`src/rtl/demux_fifo_umbral_n.sv`:
```
// demux_fifo_umbral_n: one push stream is routed by a destination field into
// NUM_CH per-channel FIFOs. Each channel has programmable almost-full and
// almost-empty thresholds, sticky overflow/underflow error flags and a
// registered read port. A RESET/INIT/IDLE/ACTIVE state machine gates access.
//
// Ports:
//   clk, reset        clock (posedge) and asynchronous active-high reset
//   init              threshold-load request (enters/holds INIT)
//   umbral_full/empty almost-full / almost-empty thresholds, latched in INIT
//   data_in, push_data_in  write word and write strobe
//   pop               per-channel read strobe
//   data_out          per-channel registered read data, channel c at [c*DATA_W +: DATA_W]
//   almost_full/empty per-channel threshold flags (from registered counts)
//   pause             OR of almost_full
//   errors, error_out sticky per-channel overflow/underflow and their OR
//   active_out, idle_out  FSM is in ACTIVE / IDLE
module demux_fifo_umbral_n #(
  parameter int unsigned DATA_W   = 6,
  parameter int unsigned CH_BITS  = 1,
  parameter int unsigned DEST_LSB = 4,
  parameter int unsigned PTR_L    = 2,
  localparam int unsigned NUM_CH  = 1 << CH_BITS
) (
  input  logic                       clk,
  input  logic                       reset,
  input  logic                       init,
  input  logic [PTR_L-1:0]           umbral_full,
  input  logic [PTR_L-1:0]           umbral_empty,
  input  logic [DATA_W-1:0]          data_in,
  input  logic                       push_data_in,
  input  logic [NUM_CH-1:0]          pop,
  output logic [NUM_CH*DATA_W-1:0]   data_out,
  output logic [NUM_CH-1:0]          almost_full,
  output logic [NUM_CH-1:0]          almost_empty,
  output logic                       pause,
  output logic [NUM_CH-1:0]          errors,
  output logic                       error_out,
  output logic                       active_out,
  output logic                       idle_out
);

  localparam int unsigned DEPTH = 1 << PTR_L;
  localparam int unsigned CNT_W = PTR_L + 1;

  typedef enum logic [1:0] {ST_RESET, ST_INIT, ST_IDLE, ST_ACTIVE} state_t;

  state_t                          state_q, state_d;
  logic [PTR_L-1:0]                thr_full_q, thr_full_d;
  logic [PTR_L-1:0]                thr_empty_q, thr_empty_d;
  logic [NUM_CH-1:0][PTR_L-1:0]    wr_ptr_q, wr_ptr_d;
  logic [NUM_CH-1:0][PTR_L-1:0]    rd_ptr_q, rd_ptr_d;
  logic [NUM_CH-1:0][CNT_W-1:0]    count_q, count_d;
  logic [NUM_CH-1:0][DATA_W-1:0]   data_out_q, data_out_d;
  logic [NUM_CH-1:0]               errors_q, errors_d;
  logic [DATA_W-1:0]               mem_q [NUM_CH][DEPTH];
  logic [DATA_W-1:0]               mem_d [NUM_CH][DEPTH];

  logic [CH_BITS-1:0]              dest;
  logic                            io_en;
  logic                            all_empty;
  logic [NUM_CH-1:0]               push_hit, pop_hit, is_full, is_empty;
  logic [NUM_CH-1:0]               do_push, do_pop;

  // Next-state logic; init overrides every other transition.
  always_comb begin
    state_d   = state_q;
    all_empty = 1'b1;
    for (int c = 0; c < NUM_CH; c++) begin
      if (count_q[c] != '0) all_empty = 1'b0;
    end
    unique case (state_q)
      ST_RESET:  state_d = ST_INIT;
      ST_INIT:   if (!init) state_d = ST_IDLE;
      ST_IDLE: begin
        if (init)              state_d = ST_INIT;
        else if (push_data_in) state_d = ST_ACTIVE;
      end
      ST_ACTIVE: begin
        if (init)                            state_d = ST_INIT;
        else if (all_empty && !push_data_in) state_d = ST_IDLE;
      end
      default:   state_d = ST_RESET;
    endcase
  end

  // FIFO datapath: routing, pointer/count update, read port and error capture.
  always_comb begin
    thr_full_d  = thr_full_q;
    thr_empty_d = thr_empty_q;
    wr_ptr_d    = wr_ptr_q;
    rd_ptr_d    = rd_ptr_q;
    count_d     = count_q;
    data_out_d  = data_out_q;
    errors_d    = errors_q;
    mem_d       = mem_q;
    push_hit    = '0;
    pop_hit     = '0;
    is_full     = '0;
    is_empty    = '0;
    do_push     = '0;
    do_pop      = '0;
    dest        = data_in[DEST_LSB +: CH_BITS];
    io_en       = (state_q == ST_IDLE) || (state_q == ST_ACTIVE);

    if (state_q == ST_INIT) begin
      thr_full_d  = umbral_full;
      thr_empty_d = umbral_empty;
      errors_d    = '0;
    end

    for (int c = 0; c < NUM_CH; c++) begin
      push_hit[c] = io_en && push_data_in && (dest == CH_BITS'(c));
      pop_hit[c]  = io_en && pop[c];
      is_full[c]  = (count_q[c] == CNT_W'(DEPTH));
      is_empty[c] = (count_q[c] == '0);
      // A full channel still takes a push when the same cycle frees a slot.
      do_pop[c]   = pop_hit[c] && !is_empty[c];
      do_push[c]  = push_hit[c] && (!is_full[c] || pop_hit[c]);

      if ((push_hit[c] && is_full[c] && !pop_hit[c]) || (pop_hit[c] && is_empty[c]))
        errors_d[c] = 1'b1;

      // Read uses the pre-edge memory, so a full push+pop returns the old word.
      if (do_pop[c]) begin
        data_out_d[c] = mem_q[c][rd_ptr_q[c]];
        rd_ptr_d[c]   = rd_ptr_q[c] + PTR_L'(1);
      end
      if (do_push[c]) begin
        mem_d[c][wr_ptr_q[c]] = data_in;
        wr_ptr_d[c]           = wr_ptr_q[c] + PTR_L'(1);
      end

      unique case ({do_push[c], do_pop[c]})
        2'b10:   count_d[c] = count_q[c] + CNT_W'(1);
        2'b01:   count_d[c] = count_q[c] - CNT_W'(1);
        default: count_d[c] = count_q[c];
      endcase
    end
  end

  // State and control registers.
  always_ff @(posedge clk or posedge reset) begin
    if (reset) begin
      state_q     <= ST_RESET;
      thr_full_q  <= '1;
      thr_empty_q <= '0;
      wr_ptr_q    <= '0;
      rd_ptr_q    <= '0;
      count_q     <= '0;
      data_out_q  <= '0;
      errors_q    <= '0;
    end else begin
      state_q     <= state_d;
      thr_full_q  <= thr_full_d;
      thr_empty_q <= thr_empty_d;
      wr_ptr_q    <= wr_ptr_d;
      rd_ptr_q    <= rd_ptr_d;
      count_q     <= count_d;
      data_out_q  <= data_out_d;
      errors_q    <= errors_d;
    end
  end

  // Storage array; contents are only meaningful behind valid pointers.
  always_ff @(posedge clk) begin
    mem_q <= mem_d;
  end

  // Threshold flags compare the count against the zero-extended threshold.
  always_comb begin
    almost_full  = '0;
    almost_empty = '0;
    for (int c = 0; c < NUM_CH; c++) begin
      almost_full[c]  = (count_q[c] >= {1'b0, thr_full_q});
      almost_empty[c] = (count_q[c] <= {1'b0, thr_empty_q});
    end
  end

  assign data_out   = data_out_q;
  assign pause      = |almost_full;
  assign errors     = errors_q;
  assign error_out  = |errors_q;
  assign active_out = (state_q == ST_ACTIVE);
  assign idle_out   = (state_q == ST_IDLE);

endmodule

```
`config.mk`:
```
export PLATFORM = asap7
export DESIGN_NAME = demux_fifo_umbral_n
export DESIGN_NICKNAME = d
export VERILOG_FILES = /design/src/rtl/demux_fifo_umbral_n.sv
export SDC_FILE = /design/constraint.sdc
export NUM_CORES = 1
export LEC_CHECK = 0
export BUFFER_PORTS_ARGS = -buffer_cell BUFx2_ASAP7_75t_R
export CAP_MARGIN = 10
export CORE_ASPECT_RATIO = 2
export CORE_MARGIN = 3
export CORE_UTILIZATION = 40
export CORNER = BC
export DETAILED_ROUTE_END_ITERATION = 16
export SYNTH_ARGS = -nofsm -noshare
export SYNTH_HDL_FRONTEND = slang
export SYNTH_SLANG_ARGS = --single-unit
```
`constraint.sdc`:
```
# times in ps, capacitances in fF
create_clock -name clk -period 240 [get_ports clk]
set_input_delay 12 -clock clk [delete_from_list [all_inputs] [get_ports clk]]
set_output_delay 12 -clock clk [all_outputs]
set_load 2 [all_outputs]
```
Yosys cells after proc, flatten, opt, wreduce, memory -nomap -nowiden. Cells that the tools add are included. Widths: inputs -> output; s select.

Output and inout port bits: 22. Bits of input ports: 16. Register bits: 82. Logic and storage cells: 123.

Multiplexer cells: 25. Reduce and logical (&&, ||, !) cells: 42. Bitwise gates (word level): 5. Equal/unequal tests: 12. Order comparisons: 10. $add $sub $neg: 8.

Operators with widths (number): $bwmux 24 (2); $mux 6 (6); $bmux 6 s2 (2); $demux 6 s2 (2); $logic_and 1x1->1 (18); $ge 3x3->1 const B (4); $mux 2 (6); $not 2->3 (4); $pmux 3 s2 (2); $add 2x1->2 const B (4); $eq 2x2->1 const B (4); $pmux 2 s4 (1); $reduce_bool 2->1 (4); $logic_not 1->1 (7); $add 3x1->3 const B (2); $eq 2x1->1 const B (3); $eq 3x3->1 const B (2); $ge 3x2->1 (2); $le 3x2->1 (2); $logic_not 3->1 (2); $lt 3x1->1 const B (2); $reduce_bool 3->1 (2); $sub 3x1->3 const B (2); $logic_or 1x1->1 (5); other kinds (8) (12).

Depth between registers and ports, before layout. Gate-level depths: netlist of the first run.

Depth in word-level cells: 8. Depth in mapped cells: 7. Gate-level depth less buffers: 4.

Least setup slack after synthesis of the first run. Ideal clock, no wire load.

Path type: register to register. Start: reg count_q[3] (netlist bit). End: reg wr_ptr_q[3] (netlist bit). Slack: 56.8 ps. Arrival time: 168.5 ps. Cell stages (with the launch flop): 6. Library setup time: 14.7 ps. Buffers on the path: 1. Data required time: 225.3 ps. Period minus slack after synthesis: 183.2 ps. Cell sequence: DFFASRHQNx1 > AND2x4 > OA211x2 > BUFx6f > OR3x1 > XOR2x2.

Longest elaborated chain between the ends: 4.

Ends and longest elaborated chain: start: declaration (line 52) `logic [NUM_CH-1:0][CNT_W-1:0] count_q, count_d;`; start signal: assignment (line 158) `count_q <= count_d;`; $eq 3x3->1 (line 114) `is_full[c] = (count_q[c] == CNT_W'(DEPTH));`; $logic_not 1->1 (line 118) `do_push[c] = push_hit[c] && (!is_full[c] || pop_hit[c]);`; $logic_or 1x1->1 (line 118); $logic_and 1x1->1 (line 118); end signal: assignment (line 156) `wr_ptr_q <= wr_ptr_d;`; end: declaration (line 50) `logic [NUM_CH-1:0][PTR_L-1:0] wr_ptr_q, wr_ptr_d;`.

Every way passes these cells. A chain may end at the register's enable or synchronous reset.

Final worst setup path of the first run.
Start: reg count_q[3] (netlist bit). End: out pause.

Longest elaborated chain between the ends: 2.

Ends and longest elaborated chain: $ge 3x2->1 (line 174) `almost_full[c] = (count_q[c] >= {1'b0, thr_full_q});`; $reduce_or 2->1 (line 180) `assign pause = |almost_full;`; end: declaration (line 35) `output logic pause,`.

Every way passes these cells.

==> impl_metrics.tcl, run 1 <==
set metrics [dict create \
    status "finished clean" \
    clk_path_buf_depth 2 \
    cts_tree "done" \
    final_net_count 559 \
    vias_per_cell 6.15 \
    gp_congestion 0.545 \
    htreeDepth 3 \
    tns_ps 0 \
    place_ws_ps 38.5 \
    synthesis.area_sq_um 61.0 \
    detail_route.first_pass.iterations 4 \
    overflow 0 \
    clock-sinks 82 \
    rsz0062_at_grt "no" \
    wirelength_microns 1300 \
    startpoint "count_q[3]" \
    worstPathRequired_ps 228 \
    stdcell_count 674 \
    synth_top_area_share_pct 23.0 \
    drc_errors 0 \
    cts-buffers-inserted 9 \
    hold_violations 0 \
    p_per_area_nw_per_um2 36800 \
    min_period_ps 208 \
    drv_cap 0 \
    grt_pass1_wl_microns 2010 \
    ys_ff_latch 82 \
    finalSetupViolCount 0 \
    portBuffers 37 \
    postSynthAreaPerCell_sq_um 0.133 \
    dieArea_sq_um 346 \
    ys.flop_type "DFFHQNx1" \
    yosysSeqAreaShare_pct 44.1 \
    yosysWarningCount 1 \
    wl_per_cell_microns 1.93 \
    min-delay-start "data_in[0]" \
    start_util_pct 41.2 \
    final_common_cell "INVx1" \
    synth_top_area_cell "DFFHQNx1" \
    endpoint_kind "primary output" \
    crit_path_start_kind "register" \
    die_w_microns 14.7 \
    cp_max_fo 6 \
    worst_pin_slew_ps 104 \
    core_area_sq_um 148 \
    stdcell_area_sq_um 70.7 \
    synth.distinct_cells 36 \
    clockRootBuffer "BUFx4" \
    ant_nets 0 \
    clk_latency_ps 48 \
    dp_hpwl_microns 1000 \
    holdCritPathClass "input port to register" \
    final_util_pct 47.8 \
    skew_ps 3.73 \
    area_delta_synth_final_pct 16.0 \
    drt_iter0_drc 104 \
    final_cell_mix "INVx1, OA21x2, BUFx2, DFFHQNx1, OR4x1" \
    finalCritPeriodShare_pct 86.9 \
    slew_headroom_pct 67.4 \
    setup_ws_ps 31.5 \
    ys_top_cells_by_area "DFFHQNx1, DFFASRHQNx1, OA21x2" \
    ir_drop_v 0.00835 \
    reg2reg_from "state_q[1]" \
    slew_violations 0 \
    ios 38 \
    netlist_instances 458 \
    p_leak_nw 37.1 \
    arrival_ps 196 \
    power_mw 2.60 \
    gr-usage-all-layers_pct 4.58 \
    drive_gt1_share_pct 37.8 \
    synthArstFlopShare_pct 41.5 \
    critPathKind "register to primary output" \
    path_clk_slew_ps 20 \
    die_h_microns 23.5 \
    fmax_mhz 4800 \
    first_global_vias 3924 \
    num_antenna_cells 0 \
    grt_max_degree 35 \
    num-fill-cells 810 \
    dp_cells 637 \
    dpl-instance-area_sq_um 67.3 \
    vias 4143 \
    whs_ps 4.63 \
    rows 63 \
]
[synth_stat cells (4+ instances only)]
cell,instances
OR4x1,44
DFFHQNx1,48
DFFASRHQNx1,34
AND2x2,8
BUFx6f,4
OA211x2,29
NOR2x1,5
BUFx3,9
OR3x1,19
AND3x1,5
OR2x2,9
AO21x1,8
NOR3x1,10
INVx1,79
OA21x2,58
XOR2x2,4
BUFx2,16
NAND2x1,39
XNOR2x2,5
[routing by layer]
layer | GRT usage, % | vias up | routed length [microns]
M7 | 0 | - | 0
M6 | 0 | 0 | 0
M5 | 1.63 | 0 | 41
M4 | 1.56 | 35 | 84
M3 | 10.7 | 142 | 746
M2 | 8.03 | 2285 | 432
M1 | - | 1681 | -
[logic make-up after synthesis]
logic type | Yosys count | synth area share (%)
xor gates and xnor gates | 10 | 2.65
adders and majority gates | 2 | 0.431
other | 1 | 0.0718
DFF | 82 | 44.1
and+or+nand+nor | 148 | 23.9
AOI/OAI and AO/OA | 105 | 18.7
buffers and inverters | 110 | 10.1
[what timing repair did]
action	CTS	global route
hold buffers	21	0
setup buffers	0	0
hold endpoints to repair	41	0
resized for setup	0	0
[critical path, cell delays in order, from the launching register on]
cell and delay, ps:
DFFASRHQNx1 47, BUFx3 21, OA211x2 28, AO21x1 21, NAND3x1 14, BUFx2 17
[path summary, 6_finish.rpt]
check	endpoint	slack, ps	cells after the start
min in group asynchronous	wr_ptr_q[2]	10	5
min	mem_q[30]	5	3
max reg2reg	wr_ptr_q[3]	34	4
min reg2reg	mem_q[28]	38	1
max in group asynchronous	thr_full_q[0]	178	5
max	pause	32	5
[area by class of cell]
| type | count | area, sq um | share of cell area (%) |
|---|---|---|---|
| repair buffers | 71 | 5.37 | 7.59 |
| clock buffers | 13 | 1.69 | 2.39 |
| well taps | 126 | 3.67 | 5.20 |
| clock inverters | 3 | 0.219 | 0.309 |
| multi-input cells | 265 | 27.9 | 39.4 |
| inverters | 80 | 3.51 | 4.97 |
| tie cells | 34 | 1.49 | 2.10 |
| flip-flops and latches | 82 | 26.9 | 38.0 |
[registers in the layout, summed over array words and instances, names as in the netlist]
| name | cells |
|---|---|
| count_q | 6 |
| data_out | 12 |
| errors | 2 |
| mem_q | 48 |
| rd_ptr_q | 4 |
| state_q | 2 |
| thr_empty_q | 2 |
| thr_full_q | 2 |
| wr_ptr_q | 4 |
[power by group]
part	switching [mW]	internal (mW)	total, mW
logic	0.506	0.614	1.12
clock network	0.183	0.181	0.364
registers	0.189	0.932	1.12
Note: power is estimated with default switching activity, not from simulation.
==> inputs of run 2 (changes only) <==
Settings changed: CAP_MARGIN 10 to 20, RECOVER_POWER set to 50.
==> run 2 against run 1 <==
Compared with the run above: global-route usage stayed put; cell area is 0.12% lower; first-iteration DRC count stayed put; fmax is 0.57% lower; sequential cell count stayed put; largest cell class unchanged; highest routed layer unchanged.
==> impl_metrics.tcl, run 2 (synthesis results as in run 1) <==
set metrics [dict create \
    min_period_ps 210 \
    endpoint_kind "register" \
    slew_violations 0 \
    die_h_microns 23.5 \
    cp_max_fo 27 \
    gp_congestion 0.545 \
    detail_route.first_pass.iterations 4 \
    worst_pin_slew_ps 129 \
    drc_errors 0 \
    holdCritPathClass "input port to register" \
    overflow 0 \
    portBuffers 37 \
    core_area_sq_um 148 \
    num-fill-cells 811 \
    largest_register "mem_q" \
    largest_reg_flops 48 \
    power_frac_seq_pct 43.1 \
    rows 63 \
    crit_path_start_kind "register" \
    dieArea_sq_um 346 \
    p_sw_share_pct 33.7 \
    drv_cap 0 \
    whs_ps 4.65 \
    combinationalPowerShare_pct 43.0 \
    path_clk_slew_ps 20 \
    hold_violations 0 \
    worst-path-buf-inv 1 \
    reg2reg_from "state_q[1]" \
    ant_nets 0 \
    finalSetupViolCount 0 \
    num_antenna_cells 0 \
    cts_tree "done" \
    gr-usage-all-layers_pct 4.58 \
    wl_per_cell_microns 1.93 \
    fmax_mhz 4770 \
    grt_max_degree 35 \
    clk_path_buf_depth 2 \
    post-cts-setup-buffer-count 0 \
    startpoint "state_q[1]" \
    clk_latency_ps 48 \
    slowest_stage "DFFASRHQNx1" \
    p_sw_mw 0.878 \
    final_net_count 559 \
    internal_power_mw 1.72 \
    wirelength_microns 1300 \
    htreeDepth 3 \
    clock-sinks 82 \
    ctsResizeCount 0 \
    critPathKind "register to register" \
    drive_gt1_share_pct 37.4 \
    clockRootBuffer "BUFx4" \
    slew_headroom_pct 59.7 \
    arrival_ps 246 \
    cts-buffers-inserted 9 \
    min-delay-start "init" \
    start_util_pct 41.2 \
    final_common_cell "INVx1" \
    pwr-share-clk_pct 14.0 \
    area_delta_synth_final_pct 15.8 \
    crit_chain "BUFx2 > OA211x2 > OR3x1 > XOR2x2" \
    grt_pass1_wl_microns 2010 \
    first_global_vias 3924 \
    finalCritPeriodShare_pct 87.4 \
    ir_drop_v 0.00835 \
    max_stage_delay_ps 55 \
    drt_iter0_drc 104 \
    worstPathRequired_ps 276 \
    final_cell_mix "INVx1, BUFx2, OA21x2, DFFHQNx1, OR4x1" \
    vias 4142 \
    ios 38 \
    tns_ps 0 \
    cp_top_family "flip-flops" \
    rsz0062_at_grt "no" \
    skew_ps 3.72 \
    dp_hpwl_microns 1000 \
    p_leak_nw 36.9 \
    die_w_microns 14.7 \
    status "finished clean" \
    vias_per_cell 6.15 \
    p_per_area_nw_per_um2 36900 \
]
==> run 2: cell types whose count changed in the layout (fill, tap and decap cells not counted) <==
cell / delta
AND3x1: +1
AND3x2: -1
BUFx2: +4
BUFx3: -4
OR3x1: +1
OR3x2: -1
==> run 2: through the flow <==
stage               instances  total power [mW]  cell area, sq um  util, %  worst slack [ps]
global route              674              2.69              70.6     47.7              20.5
global placement          637              2.25              67.3     45.5              40.9
floorplan                 491              2.07              62.4        -              56.8
CTS                       674              2.62              70.7     47.8              28.1
detailed placement        637              2.26              67.3     45.5              38.5
finish                    674              2.60              70.6     47.7              30.3
==> run 2: cell type report <==
type | instances | area, sq um | area share, %
well taps | 126 | 3.67 | 5.20
clock inverters | 3 | 0.219 | 0.310
inverters | 80 | 3.51 | 4.98
repair buffers | 71 | 5.31 | 7.52
tie cells | 34 | 1.49 | 2.11
clock buffers | 13 | 1.69 | 2.40
flip-flops and latches | 82 | 26.9 | 38.1
multi-input cells | 265 | 27.8 | 39.4
==> run 2: worst paths after layout <==
check | endpoint | slack, ps | depth (start not counted)
max | wr_ptr_q[3] | 30 | 4
min | state_q[1] | 5 | 5
max reg2reg | wr_ptr_q[3] | 30 | 4
min reg2reg | mem_q[28] | 38 | 1
max in group asynchronous | thr_full_q[0] | 159 | 5
min in group asynchronous | wr_ptr_q[2] | 21 | 5
==> run 2: worst register-to-register path, stage delays in order (launching register included) <==
cell and delay (ps):
DFFASRHQNx1 55, BUFx2 28, OA211x2 50, OR3x1 37, XOR2x2 26
==> run 2: layer usage <==
metal	GRT usage, %	wire [microns]	up-vias	share of wire, %
M2	8.03	431	2283	33
M7	0	0	-	0
M3	10.7	745	143	57
M5	1.63	41	0	3.1
M4	1.56	85	35	6.5
M6	0	0	0	0
M1	-	-	1681	-
==> run 2: power groups by stage <==
stage | combinational (mW) | sequential, mW | clock, mW
after floorplan | 0.988 | 1.08 | 0
after global placement | 1.11 | 1.14 | 0
after detailed placement | 1.11 | 1.14 | 0
after CTS | 1.13 | 1.12 | 0.368
after global routing | 1.18 | 1.14 | 0.383
final | 1.12 | 1.12 | 0.364
==> run 2: what timing repair did <==
action                     CTS  global route
hold buffers                21             0
hold endpoints to repair    41             0
setup endpoints to repair    0             0
==> inputs of run 3 (changes only) <==
Settings changed: CORE_UTILIZATION 40 to 50, PLACE_DENSITY set to 0.7.
Clock period 240 ps to 260 ps, I/O delays scaled along.
==> run 3 against run 2 <==
Compared with the run above: sequential cell count did not move; critical path depth did not move; via count rose by 0.82%; total power fell by 9.0%; final cell count fell by 3.0%; combinational power fell by 9.8%; worst hold slack got worse by 2.1 ps.
==> impl_metrics.tcl, run 3 (synthesis results as in run 1) <==
set metrics [dict create \
    status "finished clean" \
    m4_wirelength_microns 67 \
    fmax_mhz 4660 \
    htreeDepth 3 \
    wl_m3_microns 713 \
    ctsResizeCount 0 \
    grt_pass1_wl_microns 1980 \
    worstPathRequired_ps 294 \
    endpoint_kind "register" \
    place_ws_ps 52.0 \
    slowest_stage "DFFASRHQNx1" \
    skew_ps 3.18 \
    slew_violations 0 \
    dieArea_sq_um 298 \
    cts_tree "done" \
    drv_cap 0 \
    vias 4176 \
    final_common_cell "INVx1" \
    finalCritPeriodShare_pct 82.6 \
    clk_latency_ps 47 \
    cts-buffers-inserted 9 \
    die_h_microns 21.6 \
    tns_ps 0 \
    holdCritPathClass "input port to register" \
    largest_reg_flops 48 \
    area_delta_synth_final_pct 14.1 \
    crit_path_start_kind "register" \
    cp_max_fo 27 \
    critPathKind "register to register" \
    arrival_ps 249 \
    wl_per_cell_microns 1.91 \
    clock-sinks 82 \
    num_antenna_cells 0 \
    path_clk_slew_ps 18 \
    gr-usage-all-layers_pct 5.07 \
    rows 56 \
    first_global_vias 4038 \
    p_per_area_nw_per_um2 34000 \
    detail_route.first_pass.iterations 4 \
    dp_hpwl_microns 952 \
    clockRootBuffer "BUFx4" \
    core_area_sq_um 118 \
    grt_max_degree 28 \
    num-fill-cells 642 \
    ant_nets 0 \
    whs_ps 2.58 \
    drt_iter0_drc 122 \
    finalSetupViolCount 0 \
    p_leak_nw 36.4 \
    largest_register "mem_q" \
    hold_violations 0 \
    drc_errors 0 \
    die_w_microns 13.8 \
    worst_pin_slew_ps 106 \
    wirelength_microns 1250 \
    gp_congestion 0.538 \
    drive_gt1_share_pct 36.5 \
    overflow 0 \
    final_net_count 553 \
    rsz0062_at_grt "no" \
    min_period_ps 215 \
    top_layer_used "M5" \
    ios 38 \
    final_cell_mix "INVx1, BUFx2, OA21x2, DFFHQNx1, OR4x1" \
    portBuffers 37 \
    max_stage_delay_ps 61 \
    vias_per_cell 6.39 \
    slew_headroom_pct 66.9 \
    m2_length_microns 414 \
    clk_path_buf_depth 2 \
    start_util_pct 51.8 \
    crit_chain "AND2x4 > OA211x2 > OR3x1 > XOR2x2" \
    ir_drop_v 0.00587 \
    setup_ws_ps 45.2 \
]
[run 3: path summary, 6_finish.rpt]
path,to,start,depth (start not counted),slack (ps)
min in group asynchronous,state_q[0],reset,4,5
max in group asynchronous,wr_ptr_q[2],reset,5,180
setup reg to reg,wr_ptr_q[3],count_q[3],4,45
setup / recovery,wr_ptr_q[3],count_q[3],4,45
hold reg to reg,mem_q[28],mem_q[28],1,37
hold / removal,thr_full_q[1],umbral_full[1],4,3
[run 3: critical path, delay by kind of cell, from the launching register on]
family	cells	cell delay, ps
DFF	1	61
and+or+nand+nor	2	56
AOI/OAI and AO/OA	1	51
xor gates and xnor gates	1	26
[run 3: layer usage]
layer	up-vias	global-route usage [%]
M3	169	11.9
M5	0	2.05
M1	1669	-
M4	37	1.39
M2	2301	9.02
M6	0	0
M7	-	0
[run 3: power by group]
group | internal (mW) | switching (mW) | total (mW)
logic | 0.554 | 0.459 | 1.01
registers | 0.861 | 0.184 | 1.04
clock network | 0.156 | 0.156 | 0.311
total | 1.57 | 0.798 | 2.37
[run 3: metrics by stage]
stage / power (mW) / util [%] / area (sq um) / cells
2_1_floorplan: 1.91 / - / 62.4 / 491
3_3_place_gp: 2.06 / 56.6 / 66.6 / 620
3_5_place_dp: 2.07 / 56.6 / 66.6 / 620
4_1_cts: 2.38 / 59.3 / 69.7 / 654
5_1_grt: 2.44 / 59.2 / 69.6 / 654
6_report: 2.37 / 59.2 / 69.6 / 654
[run 3: what timing repair did]
item                      CTS  global route
setup buffers               0             0
hold endpoints to repair   20             0
hold buffers               18             0
[run 3: area by class of cell]
cell class	count	area (sq um)	area share (%)
clock inverters	1	0.0729	0.105
flip-flops and latches	82	26.9	38.7
tie cells	34	1.49	2.14
repair buffers	65	4.83	6.94
inverters	80	3.50	5.03
clock buffers	15	1.69	2.43
multi-input cells	265	27.8	40.0
well taps	112	3.27	4.70
